$ cat src/rtl/multiplier_16bit_if.sv
// ---------------------------------------------------------------------------
// multiplier_16bit_if
// Operand, product and capture signals of the 16x16 unsigned multiplier.
//   a, b    : 16-bit unsigned operands        (master -> slave)
//   en      : capture enable for o_q          (master -> slave)
//   o       : combinational product a*b       (slave -> master)
//   o_q     : registered product              (slave -> master)
//   o_valid : high the cycle after a capture  (slave -> master)
// ---------------------------------------------------------------------------
interface multiplier_16bit_if;
    logic [15:0] a;
    logic [15:0] b;
    logic        en;
    logic [31:0] o;
    logic [31:0] o_q;
    logic        o_valid;

    modport master (output a, b, en, input o, o_q, o_valid);
    modport slave  (input a, b, en, output o, o_q, o_valid);
endinterface

$ cat src/rtl/multiplier_16bit.sv
// ---------------------------------------------------------------------------
// multiplier_16bit
// Unsigned 16x16 -> 32 array multiplier. The core is an AND partial-product
// array reduced by 15 rows of 16-bit ripple-carry adders, so bus.o follows
// a*b combinationally. A registered copy (o_q) with a one-cycle valid flag
// is captured on rising clk when en=1.
//   clk   : rising-edge clock for the registered path
//   rst_n : asynchronous active-low reset, clears o_q / o_valid only
//   bus   : multiplier_16bit_if.slave (a, b, en in; o, o_q, o_valid out)
// ---------------------------------------------------------------------------
module multiplier_16bit (
    input  logic               clk,
    input  logic               rst_n,
    multiplier_16bit_if.slave  bus
);
    // pp[i][j] = a[j] & b[i]
    logic [15:0][15:0] pp;
    // acc[r]: running sum entering row r, already shifted right by one
    logic [15:1][15:0] acc;
    logic [15:1][15:0] sum;
    // cy[r][c] is the carry into bit c of row r; cy[r][16] is the row carry-out
    logic [15:1][16:1] cy;
    logic [31:0]       prod;

    logic [31:0] prod_d, prod_q;
    logic        valid_d, valid_q;

    genvar i, r, c;
    generate
        for (i = 0; i < 16; i++) begin : g_pp
            assign pp[i] = bus.a & {16{bus.b[i]}};
        end

        for (r = 1; r < 16; r++) begin : g_row
            // The LSB of each row retires as a product bit, so the next row
            // sees the sum shifted down with the carry-out as its new MSB.
            if (r == 1) begin : g_first
                assign acc[r] = {1'b0, pp[0][15:1]};
            end else begin : g_next
                assign acc[r] = {cy[r-1][16], sum[r-1][15:1]};
            end

            for (c = 0; c < 16; c++) begin : g_col
                if (c == 0) begin : g_ha
                    mul_ha u_ha (
                        .x  (acc[r][c]),
                        .y  (pp[r][c]),
                        .s  (sum[r][c]),
                        .co (cy[r][c+1])
                    );
                end else begin : g_fa
                    mul_fa u_fa (
                        .x   (acc[r][c]),
                        .y   (pp[r][c]),
                        .cin (cy[r][c]),
                        .s   (sum[r][c]),
                        .co  (cy[r][c+1])
                    );
                end
            end

            assign prod[r] = sum[r][0];
        end
    endgenerate

    assign prod[0]      = pp[0][0];
    assign prod[31:16]  = {cy[15][16], sum[15][15:1]};
    assign bus.o        = prod;

    always_comb begin
        prod_d  = prod_q;
        valid_d = 1'b0;
        if (bus.en) begin
            prod_d  = prod;
            valid_d = 1'b1;
        end
    end

    always_ff @(posedge clk or negedge rst_n) begin
        if (!rst_n) begin
            prod_q  <= '0;
            valid_q <= 1'b0;
        end else begin
            prod_q  <= prod_d;
            valid_q <= valid_d;
        end
    end

    assign bus.o_q     = prod_q;
    assign bus.o_valid = valid_q;
endmodule

// Full-adder cell of the reduction array.
module mul_fa (
    input  logic x,
    input  logic y,
    input  logic cin,
    output logic s,
    output logic co
);
    assign s  = x ^ y ^ cin;
    assign co = (x & y) | (cin & (x ^ y));
endmodule

// Half-adder cell for bit 0 of each row (no carry-in).
module mul_ha (
    input  logic x,
    input  logic y,
    output logic s,
    output logic co
);
    assign s  = x ^ y;
    assign co = x & y;
endmodule

$ cat src/flat_wrapper.sv
// flat-port wrapper written by rule: the top's interface ports become plain ports
module multiplier_16bit_flat 
  (clk, rst_n, bus_a, bus_b, bus_en, bus_o, bus_o_q, bus_o_valid);
  multiplier_16bit_if bus_i ();
  input  logic clk;
  input  logic rst_n;
  input wire logic [$bits(bus_i.a)-1:0] bus_a;
  input wire logic [$bits(bus_i.b)-1:0] bus_b;
  input wire logic [$bits(bus_i.en)-1:0] bus_en;
  output wire logic [$bits(bus_i.o)-1:0] bus_o;
  output wire logic [$bits(bus_i.o_q)-1:0] bus_o_q;
  output wire logic [$bits(bus_i.o_valid)-1:0] bus_o_valid;
  assign bus_i.a = bus_a;
  assign bus_i.b = bus_b;
  assign bus_i.en = bus_en;
  assign bus_o = bus_i.o;
  assign bus_o_q = bus_i.o_q;
  assign bus_o_valid = bus_i.o_valid;
  multiplier_16bit u_core (.clk(clk), .rst_n(rst_n), .bus(bus_i));
endmodule
$ cat config.mk
export PLATFORM = ihp-sg13g2
export DESIGN_NAME = multiplier_16bit_flat
export DESIGN_NICKNAME = d
export VERILOG_FILES = /design/src/rtl/multiplier_16bit_if.sv /design/src/rtl/multiplier_16bit.sv /design/src/flat_wrapper.sv
export SDC_FILE = /design/constraint.sdc
export NUM_CORES = 1
export LEC_CHECK = 0
export ABC_CLOCK_PERIOD_IN_PS = 53400
export BUFFER_PORTS_ARGS = -buffer_cell sg13g2_buf_2
export CORE_MARGIN = 22
export CORE_UTILIZATION = 64
export DETAILED_ROUTE_END_ITERATION = 10
export PLACE_DENSITY = 0.8
export REMOVE_ABC_BUFFERS = 1
export SLEW_MARGIN = 20
export SYNTH_ARGS = -nofsm -noshare
export SYNTH_HDL_FRONTEND = slang
export SYNTH_SLANG_ARGS = --single-unit
$ cat constraint.sdc
create_clock -name clk -period 53.4 [get_ports clk]
set_input_delay 16.02 -clock clk [delete_from_list [all_inputs] [get_ports clk]]
set_output_delay 16.02 -clock clk [all_outputs]
set_load 0.005 [all_outputs]
## Yosys cells after proc, flatten, opt, wreduce, memory -nomap -nowiden

Cells that the tools add are included.

- Register bits after elaboration: 33
- Input bits: 35
- Output and inout port bits: 65
- Logic and storage cells: 1171

- Mux-type cells: 1
- Bitwise operators: 1168

Operators with widths:

| kind | count |
|---|---|
| $and A1 B1 Y1 | 464 |
| $xor A1 B1 Y1 | 464 |
| $and A16 B16 Y16 | 16 |
| $or A1 B1 Y1 | 224 |
| $mux W1 | 1 |

## Logic depth before layout (Yosys ltp)

Gate-level depths: netlist of run 1.

- Word-level depth: 88
- Depth in mapped cells: 98

## Hierarchy

A second synthesis of run 1 with hierarchy kept.

- Cells, all modules: 1515
- Area total of the unflattened synthesis: 17209.6 um^2

By module, submodules not included:

| module | instances | cells an instance | area each (um^2) | sequential area each (um^2) |
|---|---|---|---|---|
| mul_fa | 225 | 5 | 52.6 | 0.0 |
| multiplier_16bit | 1 | 360 | 5016.8 | 1616.6 |
| mul_ha | 15 | 2 | 23.6 | 0.0 |

## Worst setup path before layout of run 1

No wires, ideal clock.

- Path type: in2out
- Start point: input port bus_a[1]
- End point: output port bus_o[30]
- Arrival: 25.979 ns
- Data required time: 37.380 ns
- Setup slack: 11.401 ns
- Stages on the path: 90
- Buffers on the path: 32
- Path through: buf_16 nor2b_1 buf_8 nand3_1 a21o_1 buf_2 and3_2 buf_4 nor3_1 buf_8 or2_2 buf_4 mux2_1 nor4_2 xnor2_1 xnor2_1 buf_8 a21o_2 (+54 left out) nor2_2 buf_8 a221oi_1 buf_4 or3_1 a221oi_1 and4_1 buf_4 nor2_1 or4_1 o21ai_1 buf_2 buf_8 a21o_2 nand4_1 nor4_2 o21ai_1 buf_1

- Cells in the longest elaborated chain, start to end: 87
- Elaborated cells on any way between the ends: 1110
- Classes of those cells: bitwise: 1110

RTL lines:

| item | line | RTL |
|---|---|---|
| start: declaration | flat_wrapper.sv:7 | `input wire logic [$bits(bus_i.a)-1:0] bus_a;` |
| $and A16 B16 Y16 | multiplier_16bit.sv:31 | `assign pp[i] = bus.a & {16{bus.b[i]}};` |
| $and A1 B1 Y1 or $xor A1 B1 Y1 (tied branches) | multiplier_16bit.sv:113, multiplier_16bit.sv:101, multiplier_16bit.sv:102 |  |
| $and A1 B1 Y1 | multiplier_16bit.sv:102 | `assign co = (x & y) \| (cin & (x ^ y));` |
| $or A1 B1 Y1 | multiplier_16bit.sv:102 |  |
| $and A1 B1 Y1 or $xor A1 B1 Y1 (tied branches) | multiplier_16bit.sv:102, multiplier_16bit.sv:101 |  |
| $or A1 B1 Y1 or $xor A1 B1 Y1 (tied branches) | multiplier_16bit.sv:102, multiplier_16bit.sv:101 |  |
| $and A1 B1 Y1 or $xor A1 B1 Y1 (tied branches) | multiplier_16bit.sv:102, multiplier_16bit.sv:101 |  |
| $or A1 B1 Y1 or $xor A1 B1 Y1 (tied branches) | multiplier_16bit.sv:102, multiplier_16bit.sv:101 |  |
| (+71 left out) | - |  |
| $or A1 B1 Y1, or another cell as far along | multiplier_16bit.sv:102 |  |
| $and A1 B1 Y1 or $xor A1 B1 Y1 (tied branches) | multiplier_16bit.sv:102, multiplier_16bit.sv:101 |  |
| $or A1 B1 Y1 or $xor A1 B1 Y1 (tied branches) | multiplier_16bit.sv:102 |  |
| $and A1 B1 Y1 or $xor A1 B1 Y1 (tied branches) | multiplier_16bit.sv:102, multiplier_16bit.sv:101 |  |
| $or A1 B1 Y1 or $xor A1 B1 Y1 (tied branches) | multiplier_16bit.sv:102 |  |
| $and A1 B1 Y1 | multiplier_16bit.sv:102 |  |
| $or A1 B1 Y1 | multiplier_16bit.sv:102 |  |
| $xor A1 B1 Y1 (*) | multiplier_16bit.sv:101 | `assign s = x ^ y ^ cin;` |
| end: declaration | flat_wrapper.sv:10 | `output wire logic [$bits(bus_i.o)-1:0] bus_o;` |

Every way passes the cells marked *; elsewhere a longest branch is shown, timed or not.

## Worst setup path in the final report of run 1

Same ends and word-level chain as after synthesis.

==> results by group, run 1 <==
Yosys
  • Dominant cells by area after synthesis: xnor2_1 (7.9%), nand2_1 (7.1%), o21ai_1 (5.9%)
  • Synthesis warning total: 1
  • Mapped cell area: 0.0456 mm²
  • Number of distinct standard cells referenced by the synthesized netlist: 44
  • Most frequently used flop master after synthesis: dfrbpq_1
  • Post-synthesis sequential area ratio: 0.0354
  • Fraction of post-synthesis cell area in the top cell type by area: 0.0789
  • Mean Syn Cell Area: 10.9 µm²
  • Cells after Synth: between 4000 and 5000
  • Largest area contributor in the synthesized netlist: xnor2_1
  • FF+latch count, synth: 33

Clocking
  • Sinks on Clock Net: 33
  • CTS Buffer Depth: 2
  • Reg clk slew, reported paths: 30 ps
  • PostCTS Resize Cnt: 0
  • Clock root cell: buf_8
  • Clock network latency to the later pin of the worst-skew pair: 190 ps
  • CTS hold repair buffers: 0
  • Number of buffers inserted during clock tree synthesis: 9
  • TritonCTS clock tree: done
  • Post-CTS setup-driven buffer insertion count: 0
  • Maximum level of the CTS H-tree: 3

Finish
  • Number of fill cells: 4249
  • Non-filler cells in the finished layout: between 3000 and 4000
  • Layout Area Growth over Synthesis: -9.14%
  • Number of antenna repair diodes: 0
  • Most used cells in the layout excluding fill and tap cells: nand2_1 (449), nor2_1 (368), o21ai_1 (296)
  • Post-layout nets: ~4000
  • Most common library cell in the layout ignoring fill and taps: nand2_1
  • Proportion of layout cells with a drive suffix above 1: 0.0630

STA
  • Period minus WS final: 45930 ps
  • Hold violation total from the final report: 0
  • Aggregate negative setup slack: 0 ps
  • Max Clk Rate: 0.0218 GHz
  • Max-fanout violation count: 0
  • Transition at the pin with the smallest max-transition slack: 602 ps
  • Final Cycle Share: 0.860
  • Worst max-slew margin expressed relative to the limit: 0.760
  • Final setup vio count: 0
  • Final Max Slew Viols: 0
  • Setup repair after global routing missed its margin: false
  • Worst clock skew: 0 ps

Worst hold path
  • Hold Crit Class: flop to flop

Routing
  • Detail Route Antenna Nets: 0
  • Final Routed Wirelength: 97.6 mm
  • Metal4 WL post-DR: 7.38 mm
  • Metal2 routed wirelength after detailed routing: 48.0 mm
  • Metal3 wire length: 42.2 mm
  • Via count: roughly 29000
  • Vias per cell: around 7.3
  • Average wire length per cell after detail routing: 24.9 µm
  • Number of detailed-routing iterations run before antenna repair: 5
  • Initial drt markers: 2435
  • Final routed DRC violation total: 0

Worst setup path
  • Launching element type of the critical path: primary input
  • Worst R2R Path Depth: 2
  • CP Capture Type: primary output
  • CP endpoint: bus_o[30]
  • Worst reg2reg startpoint: u_core.bus.o_q[30]$_DFFE_PN0P_
  • Class of the most critical setup path: primary input to primary output
  • Endpoint of the worst-slack reg-to-reg timing path: u_core.bus.o_q[30]$_DFFE_PN0P_
  • R2R setup slack: 52950 ps
  • Most prevalent standard cell on the critical path: xnor2_1
  • Largest stage delay on the critical path: 510 ps
  • WP data arrival: 29910 ps
  • Slowest CP cell: a221oi_1
  • CP Launch Point: bus_a[1]
  • Max Fanout on Critical Path: 8
  • Worst Path Required: 37380 ps

Placed design
  • Final weighted congestion in routability-driven placement: 0.523
  • Count of buffers inserted at the top-level ports: 99
  • Placed cells: 3907
  • Hpwl dp: 80.8 mm

Die
  • Area enclosed by the die boundary: 0.0967 mm²
  • Well tap count: 0
  • Die X-Extent: 311 µm
  • Core box area: 0.0706 mm²
  • Row Count: 70
  • Die Y: 311 µm
  • I/O pin count: 100
  • Initial core utilization: 0.646

Run
  • Max-capacitance violation count: 0

GRT
  • GRT Residual Overflow: 0
  • Global-route wire length before repair: around 160 mm
  • Pin count of the biggest net entering global routing: 9
  • Initial antenna violation count: 0
  • Vias in the first global route: 26000
  • Global-route usage over all layers: 0.126

Run status
  • Result of the run: completed
state kept, by name, indices dropped and copies added (netlist names):
signal	cells
u_core.bus.o_q	32
u_core.bus.o_valid	1
worst max-delay path: cells and delay by family:
family	cells	cell delay, ps
and+or+nand+nor	29	6100
buffers and inverters	7	1200
muxes	3	510
AOI/OAI and AO/OA	17	3950
xor gates and xnor gates	9	2090
cell families (layout without fill, tap and decap cells):
family	Yosys count	in the layout	synth area share
and+or+nand+nor	1956	1956	0.397
muxes	129	129	0.0530
DFF	33	33	0.0354
AOI/OAI and AO/OA	983	983	0.233
xor gates and xnor gates	345	345	0.110
buffers and inverters	751	477	0.172
metrics by stage:
stage          area [µm²]  setup slack (ps)  utilization  hold WS [ps]
2_1_floorplan       38200             10180            -           285
3_3_place_gp        41200              8270        0.584           301
4_1_cts             41500              7830        0.587           308
3_5_place_dp        41200              7880        0.584           300
6_report            41500              7470        0.587           310
5_1_grt             41500              6270        0.587           324
per-layer routing:
layer,track usage,vias up,share of wire
Metal1,-,14100,-
Metal2,0.318,13000,0.49
Metal3,0.195,1389,0.43
Metal4,0.00435,11,0.076
Metal5,0,-,0.00052
cell usage after synthesis, types with 18 or more instances:
master / count
nand2_1: 449
nor2_1: 368
o21ai_1: 296
a21oi_1: 259
xnor2_1: 248
buf_1: 238
buf_2: 234
nand3_1: 206
a221oi_1: 159
buf_4: 158
nor3_1: 139
mux2_1: 125
nand4_1: 121
a21o_1: 119
a22oi_1: 110
and2_1: 108
xor2_1: 97
nor4_1: 88
nand2b_1: 66
inv_1: 63
or2_1: 62
and4_1: 58
and3_1: 47
buf_8: 45
or3_1: 44
nor2b_1: 43
or4_1: 43
a21oi_2: 33
dfrbpq_1: 33
nand3b_1: 23
nor4_2: 22
nand2_2: 18
how the worst min path moves through the flow:
stage | startpoint | to | slack [ps] | cells after the start
6_report | u_core.bus.o_q[31]$_DFFE_PN0P_ | u_core.bus.o_q[31]$_DFFE_PN0P_ | 310 | 2
5_1_grt | u_core.bus.o_q[31]$_DFFE_PN0P_ | u_core.bus.o_q[31]$_DFFE_PN0P_ | 320 | 2
4_1_cts | u_core.bus.o_q[31]$_DFFE_PN0P_ | u_core.bus.o_q[31]$_DFFE_PN0P_ | 310 | 2
3_5_place_dp | u_core.bus.o_q[31]$_DFFE_PN0P_ | u_core.bus.o_q[31]$_DFFE_PN0P_ | 300 | 2
3_3_place_gp | u_core.bus.o_q[31]$_DFFE_PN0P_ | u_core.bus.o_q[31]$_DFFE_PN0P_ | 300 | 2
2_1_floorplan | u_core.bus.o_q[31]$_DFFE_PN0P_ | u_core.bus.o_q[31]$_DFFE_PN0P_ | 290 | 2
layout make-up:
type / instances / area (µm²) / share of cell area
clock inverters: 7 / 38.1 / 0.000919
clock buffers: 9 / 212 / 0.00512
multi-input cells: 3413 / 36200 / 0.873
inverters: 71 / 405 / 0.00976
repair buffers: 390 / 3010 / 0.0726
flip-flops and latches: 33 / 1620 / 0.0390
Power of run 1 is left out: the tool's default activity adds up to more than one toggle a clock period on the data nets, which glitch-free logic cannot reach.
==> run 2, diff against run 1 <==
--- a/config.mk
+++ b/config.mk
@@ -5,7 +5,7 @@
 export SDC_FILE = /design/constraint.sdc
 export NUM_CORES = 1
 export LEC_CHECK = 0
-export ABC_CLOCK_PERIOD_IN_PS = 53400
+export ABC_CLOCK_PERIOD_IN_PS = 50100
 export BUFFER_PORTS_ARGS = -buffer_cell sg13g2_buf_2
 export CORE_MARGIN = 22
 export CORE_UTILIZATION = 64
==> constraint.sdc (replaced) <==
create_clock -name clk -period 50.1 [get_ports clk]
set_input_delay 15.03 -clock clk [delete_from_list [all_inputs] [get_ports clk]]
set_output_delay 15.03 -clock clk [all_outputs]
set_load 0.005 [all_outputs]
==> run 2 against run 1 <==
Count of clock-buffer cells in the layout is the same. Wire length fell by 0.33%. Worst setup slack worse by 1300 ps. Critical endpoint unchanged. Largest cell class unchanged. Via count up 0.76%. Cell count unchanged. Hold slack got worse by 4.8 ps. Die area unchanged. Clock skew stayed put.
==> results by group, run 2 (synthesis gave the netlist of run 1 again) <==
Die
  • Row Count: 70
  • Well tap count: 0
  • I/O pin count: 100
  • Initial core utilization: 0.646
  • Die Y: 311 µm
  • Die X-Extent: 311 µm
  • Area enclosed by the die boundary: 0.0967 mm²
  • Core box area: 0.0706 mm²

Worst setup path
  • Launching element type of the critical path: primary input
  • CP Capture Type: primary output
  • Largest stage delay on the critical path: 530 ps
  • Most prevalent standard cell on the critical path: xnor2_1
  • WP data arrival: roughly 29000 ps
  • Class of the most critical setup path: primary input to primary output
  • CP delay by family, top: simple AND/OR/NAND/NOR gates
  • Max Fanout on Critical Path: 8
  • Sum of buffers and inverters on the critical path: 9
  • Slowest CP cell: nor4_1
  • Worst Path Required: 35070 ps

STA
  • Worst clock skew: 0 ps
  • Max-fanout violation count: 0
  • Period minus WS final: 43980 ps
  • Transition at the pin with the smallest max-transition slack: 636 ps
  • Worst max-slew margin expressed relative to the limit: 0.746
  • Final Max Slew Viols: 0
  • Aggregate negative setup slack: 0 ps
  • Final Cycle Share: 0.878
  • Max Clk Rate: ~0.023 GHz
  • Final setup vio count: 0
  • Hold violation total from the final report: 0
  • Setup repair after global routing missed its margin: false

Worst hold path
  • Hold Crit Class: flop to flop

Finish
  • Most common library cell in the layout ignoring fill and taps: nand2_1
  • Max reg flops: 32
  • Number of antenna repair diodes: 0
  • Final Cell Area: slightly above 0.04 mm²
  • Proportion of layout cells with a drive suffix above 1: 0.0630
  • Post-layout nets: about 4000
  • Number of fill cells: 4212
  • Most used cells in the layout excluding fill and tap cells: nand2_1 (449), nor2_1 (368), o21ai_1 (296)
  • Layout Area Growth over Synthesis: -9.14%

GRT
  • Initial antenna violation count: 0
  • Pin count of the biggest net entering global routing: 9
  • GRT Residual Overflow: 0
  • Vias in the first global route: 25900
  • Global-route usage over all layers: 0.126
  • Global-route wire length before repair: 157 mm

Routing
  • Average wire length per cell after detail routing: 24.8 µm
  • Detail Route Antenna Nets: 0
  • Final Routed Wirelength: ~97 mm
  • Vias per cell: 7.33
  • Final routed DRC violation total: 0
  • Via count: 28800
  • Number of detailed-routing iterations run before antenna repair: 5
  • Initial drt markers: approximately 2700

Clocking
  • Clock root cell: buf_8
  • CTS hold repair buffers: 0
  • Sinks on Clock Net: 33
  • CTS Buffer Depth: 2
  • TritonCTS clock tree: done
  • Post-CTS setup-driven buffer insertion count: 0
  • Number of buffers inserted during clock tree synthesis: 9
  • Clock network latency to the later pin of the worst-skew pair: 190 ps
  • Maximum level of the CTS H-tree: 3
  • Reg clk slew, reported paths: 30 ps
  • PostCTS Resize Cnt: 0

Run
  • Max-capacitance violation count: 0

Placed design
  • Hpwl dp: 80.8 mm
  • Count of buffers inserted at the top-level ports: 99
  • Final weighted congestion in routability-driven placement: roughly 0.52
  • Placed cell areas: around 0.041 mm²

Run status
  • Result of the run: completed
==> run 2: cell counts in the layout (fill, tap and decap cells not counted) <==
Identical to the previous run, type by type.
==> run 2: path summary, 6_finish.rpt <==
path	startpoint	cells past startpoint	slack (ps)	to
worst max-delay path	bus_a[2]	67	6120	bus_o[30]
worst min-delay path	u_core.bus.o_q[31]$_DFFE_PN0P_	2	310	u_core.bus.o_q[31]$_DFFE_PN0P_
worst max register to register	u_core.bus.o_q[30]$_DFFE_PN0P_	2	49650	u_core.bus.o_q[30]$_DFFE_PN0P_
worst min register to register	u_core.bus.o_q[31]$_DFFE_PN0P_	2	310	u_core.bus.o_q[31]$_DFFE_PN0P_
max in group asynchronous	rst_n	3	34460	u_core.bus.o_q[0]$_DFFE_PN0P_
min in group asynchronous	rst_n	1	15040	u_core.bus.o_valid$_DFF_PN0_
==> run 2: stage by stage <==
step | util | instances | setup slack, ps | hold WS, ps
after detailed placement | 0.584 | 3907 | 6450 | 291
after CTS | 0.587 | 3923 | 6410 | 304
after floorplan | - | 3517 | 8860 | 285
after global routing | 0.587 | 3923 | 5030 | 324
after global placement | 0.584 | 3907 | 6960 | 300
final | 0.587 | 3923 | 6120 | 305
==> run 2: cell type report <==
| cell class | instances | area [µm²] | area share |
|---|---|---|---|
| inverter | 71 | 405 | 0.00976 |
| sequential | 33 | 1620 | 0.0390 |
| multi-input combinational | 3413 | 36200 | 0.873 |
| clock buffer | 9 | 212 | 0.00512 |
| timing repair buffer | 390 | 3010 | 0.0726 |
| clock inverter | 7 | 38.1 | 0.000919 |
==> run 2: worst min-delay path, delay by kind of cell, from the launching register on <==
kind	cells	cell delay (ps)
and+or+nand+nor	1	60
DFF	1	170
AOI/OAI and AO/OA	1	40
==> run 2: routing by layer <==
metal   share of wire  track usage  routed length, µm  vias up
Metal2           0.48        0.316              46800    13100
Metal3           0.43        0.195              42300     1499
Metal4          0.082      0.00435               7960       22
Metal5         0.0018     0.000387                178        -
Metal1              -            -                  -    14100
Power of run 2 is left out for the same reason.
==> run 3, diff against run 2 <==
--- a/config.mk
+++ b/config.mk
@@ -5,12 +5,13 @@
 export SDC_FILE = /design/constraint.sdc
 export NUM_CORES = 1
 export LEC_CHECK = 0
+export ABC_AREA = 1
 export ABC_CLOCK_PERIOD_IN_PS = 50100
 export BUFFER_PORTS_ARGS = -buffer_cell sg13g2_buf_2
 export CORE_MARGIN = 22
 export CORE_UTILIZATION = 64
 export DETAILED_ROUTE_END_ITERATION = 10
-export PLACE_DENSITY = 0.8
+export PLACE_DENSITY = 0.82
 export REMOVE_ABC_BUFFERS = 1
 export SLEW_MARGIN = 20
 export SYNTH_ARGS = -nofsm -noshare
==> run 3 against run 2 <==
Hold slack got worse by 11 ps. Via count down 36%. Critical path depth increased by 17. Cell count is 20% lower. Global-route usage decreased by 1.8 points. Count of clock-buffer cells in the layout unchanged. Wire length is 45% lower. Synthesized cell count shrank 27%. Design area shrank 31%. Register-to-register slack about the same. Fmax is 14% higher. Largest cell class unchanged. Highest routed layer unchanged.
==> results by group, run 3 <==
Finish
  • Number of antenna repair diodes: 0
  • Post-layout nets: 3170
  • Max reg flops: 32
  • Proportion of layout cells with a drive suffix above 1: 0.227
  • Layout Area Growth over Synthesis: -0.410%
  • Most used cells in the layout excluding fill and tap cells: nand2_1 (893), nand3_1 (600), nand2_2 (557)
  • Final core utilization: 0.651
  • Number of fill cells: 2514
  • Most common library cell in the layout ignoring fill and taps: nand2_1

Worst setup path
  • Slowest CP cell: o21ai_1
  • R2R setup slack: just under 50000 ps
  • Worst Path Required: 35070 ps
  • Max Fanout on Critical Path: 6
  • Launching element type of the critical path: primary input
  • Largest stage delay on the critical path: about 250 ps
  • Worst reg2reg startpoint: u_core.bus.o_q[27]$_DFFE_PN0P_
  • CP Launch Point: bus_b[0]
  • Worst R2R Path Depth: 1
  • WP data arrival: 23450 ps
  • CP Capture Type: primary output
  • Most prevalent standard cell on the critical path: nand2_2
  • Class of the most critical setup path: primary input to primary output
  • Endpoint of the worst-slack reg-to-reg timing path: u_core.bus.o_q[27]$_DFFE_PN0P_

Yosys
  • Largest area contributor in the synthesized netlist: nand2_1
  • Top cell types by occurrence after synthesis: nand2_1 (893), nand3_1 (600), nand2_2 (557)
  • Most frequently used flop master after synthesis: dfrbpq_1
  • Mean Syn Cell Area: 9.41 µm²
  • Cells after Synth: just over 3000
  • Post-synthesis sequential area ratio: 0.0562
  • FF+latch count, synth: 33
  • Synthesis warning total: 1
  • Fraction of post-synthesis cell area in the top cell type by area: 0.225
  • Dominant cells by area after synthesis: nand2_1 (23%), nand2_2 (21%), nand3_1 (19%)
  • Dominant cell by count in the synthesized netlist: nand2_1
  • Mapped cell area: 0.0288 mm²
  • Number of distinct standard cells referenced by the synthesized netlist: 26

Run
  • Max-capacitance violation count: 0

Clocking
  • PostCTS Resize Cnt: 0
  • Post-CTS setup-driven buffer insertion count: 0
  • Reg clk slew, reported paths: around 30 ps
  • Sinks on Clock Net: 33
  • TritonCTS clock tree: done
  • Clock root cell: buf_8
  • CTS Buffer Depth: 2
  • Number of buffers inserted during clock tree synthesis: 9
  • Clock network latency to the later pin of the worst-skew pair: about 180 ps
  • Maximum level of the CTS H-tree: 3
  • CTS hold repair buffers: 0

Die
  • Core box area: 0.0440 mm²
  • Area enclosed by the die boundary: between 0.06 and 0.07 mm²
  • Well tap count: 0
  • Die Y: 256 µm
  • Initial core utilization: 0.654
  • Row Count: 55
  • I/O pin count: 100
  • Die X-Extent: 256 µm

Routing
  • Final routed DRC violation total: 0
  • Average wire length per cell after detail routing: roughly 17 µm
  • Number of detailed-routing iterations run before antenna repair: 5
  • Detail Route Antenna Nets: 0
  • Initial drt markers: 1244
  • Via count: between 15000 and 20000
  • Vias per cell: 5.84
  • Final Routed Wirelength: 53.3 mm

Run status
  • Result of the run: completed

GRT
  • Global-route wire length before repair: 92.6 mm
  • Initial antenna violation count: 0
  • Vias in the first global route: 17300
  • Pin count of the biggest net entering global routing: 9
  • GRT Residual Overflow: 0
  • Global-route usage over all layers: 0.108

STA
  • Period minus WS final: 38480 ps
  • Hold violation total from the final report: 0
  • Worst max-slew margin expressed relative to the limit: 0.893
  • Final Cycle Share: 0.768
  • Post-Route Hold Slack: 294 ps
  • Aggregate negative setup slack: 0 ps
  • Max Clk Rate: 0.0260 GHz
  • Final setup vio count: 0
  • Transition at the pin with the smallest max-transition slack: approximately 270 ps
  • Final Max Slew Viols: 0
  • Worst clock skew: 0 ps
  • Setup repair after global routing missed its margin: false
  • Max-fanout violation count: 0

Worst hold path
  • Min-Delay Startpoint: u_core.bus.o_q[30]$_DFFE_PN0P_
  • Hold Crit Class: flop to flop
  • Worst hold endpoint: u_core.bus.o_q[30]$_DFFE_PN0P_
  • Min-Delay Path Depth: 2

Placed design
  • Final weighted congestion in routability-driven placement: 0.489
  • Count of buffers inserted at the top-level ports: 99
  • Hpwl dp: 47.5 mm
-- run 3: final cells by class --
cell class | instances | area [µm²] | area share
clock buffers | 9 | 212 | 0.00741
inverters | 399 | 2200 | 0.0769
multi-input cells | 2520 | 23200 | 0.808
flip-flops and latches | 33 | 1620 | 0.0564
clock inverters | 7 | 38.1 | 0.00133
repair buffers | 172 | 1430 | 0.0498
-- run 3: cell families after synthesis --
group / count (synthesis) / synth area share
AOI/OAI and AO/OA: 244 / 0.0803
xor gates and xnor gates: 100 / 0.0504
buffers and inverters: 506 / 0.139
DFF: 33 / 0.0562
muxes: 29 / 0.0183
and+or+nand+nor: 2147 / 0.656
-- run 3: critical path, delay by kind of cell --
family                    cells  cell delay [ps]
xor gates and xnor gates      3              450
buffers and inverters         5              460
and+or+nand+nor              58             4570
AOI/OAI and AO/OA            18             2950
-- run 3: metal layers --
layer	wire [µm]	vias up	global-route usage
Metal1	-	9793	-
Metal2	29500	7887	0.292
Metal3	20600	644	0.153
Metal4	3130	8	0.00133
Metal5	19	-	0
-- run 3: how the worst max path moves through the flow --
stage | endpoint | cells past startpoint
after detailed placement | bus_o[30] | 83
after CTS | bus_o[30] | 84
after global routing | bus_o[30] | 90
after floorplan | bus_o[30] | 84
final | bus_o[30] | 84
after global placement | bus_o[30] | 86
-- run 3: through the flow --
step | worst slack (ps) | instance area [µm²] | cells
global route | 10610 | 28700 | 3140
global placement | 12280 | 28400 | 3124
finish | 11620 | 28700 | 3140
detailed placement | 11720 | 28400 | 3124
floorplan | 13230 | 27000 | 2952
CTS | 11690 | 28700 | 3140
Power of run 3 is left out for the same reason.
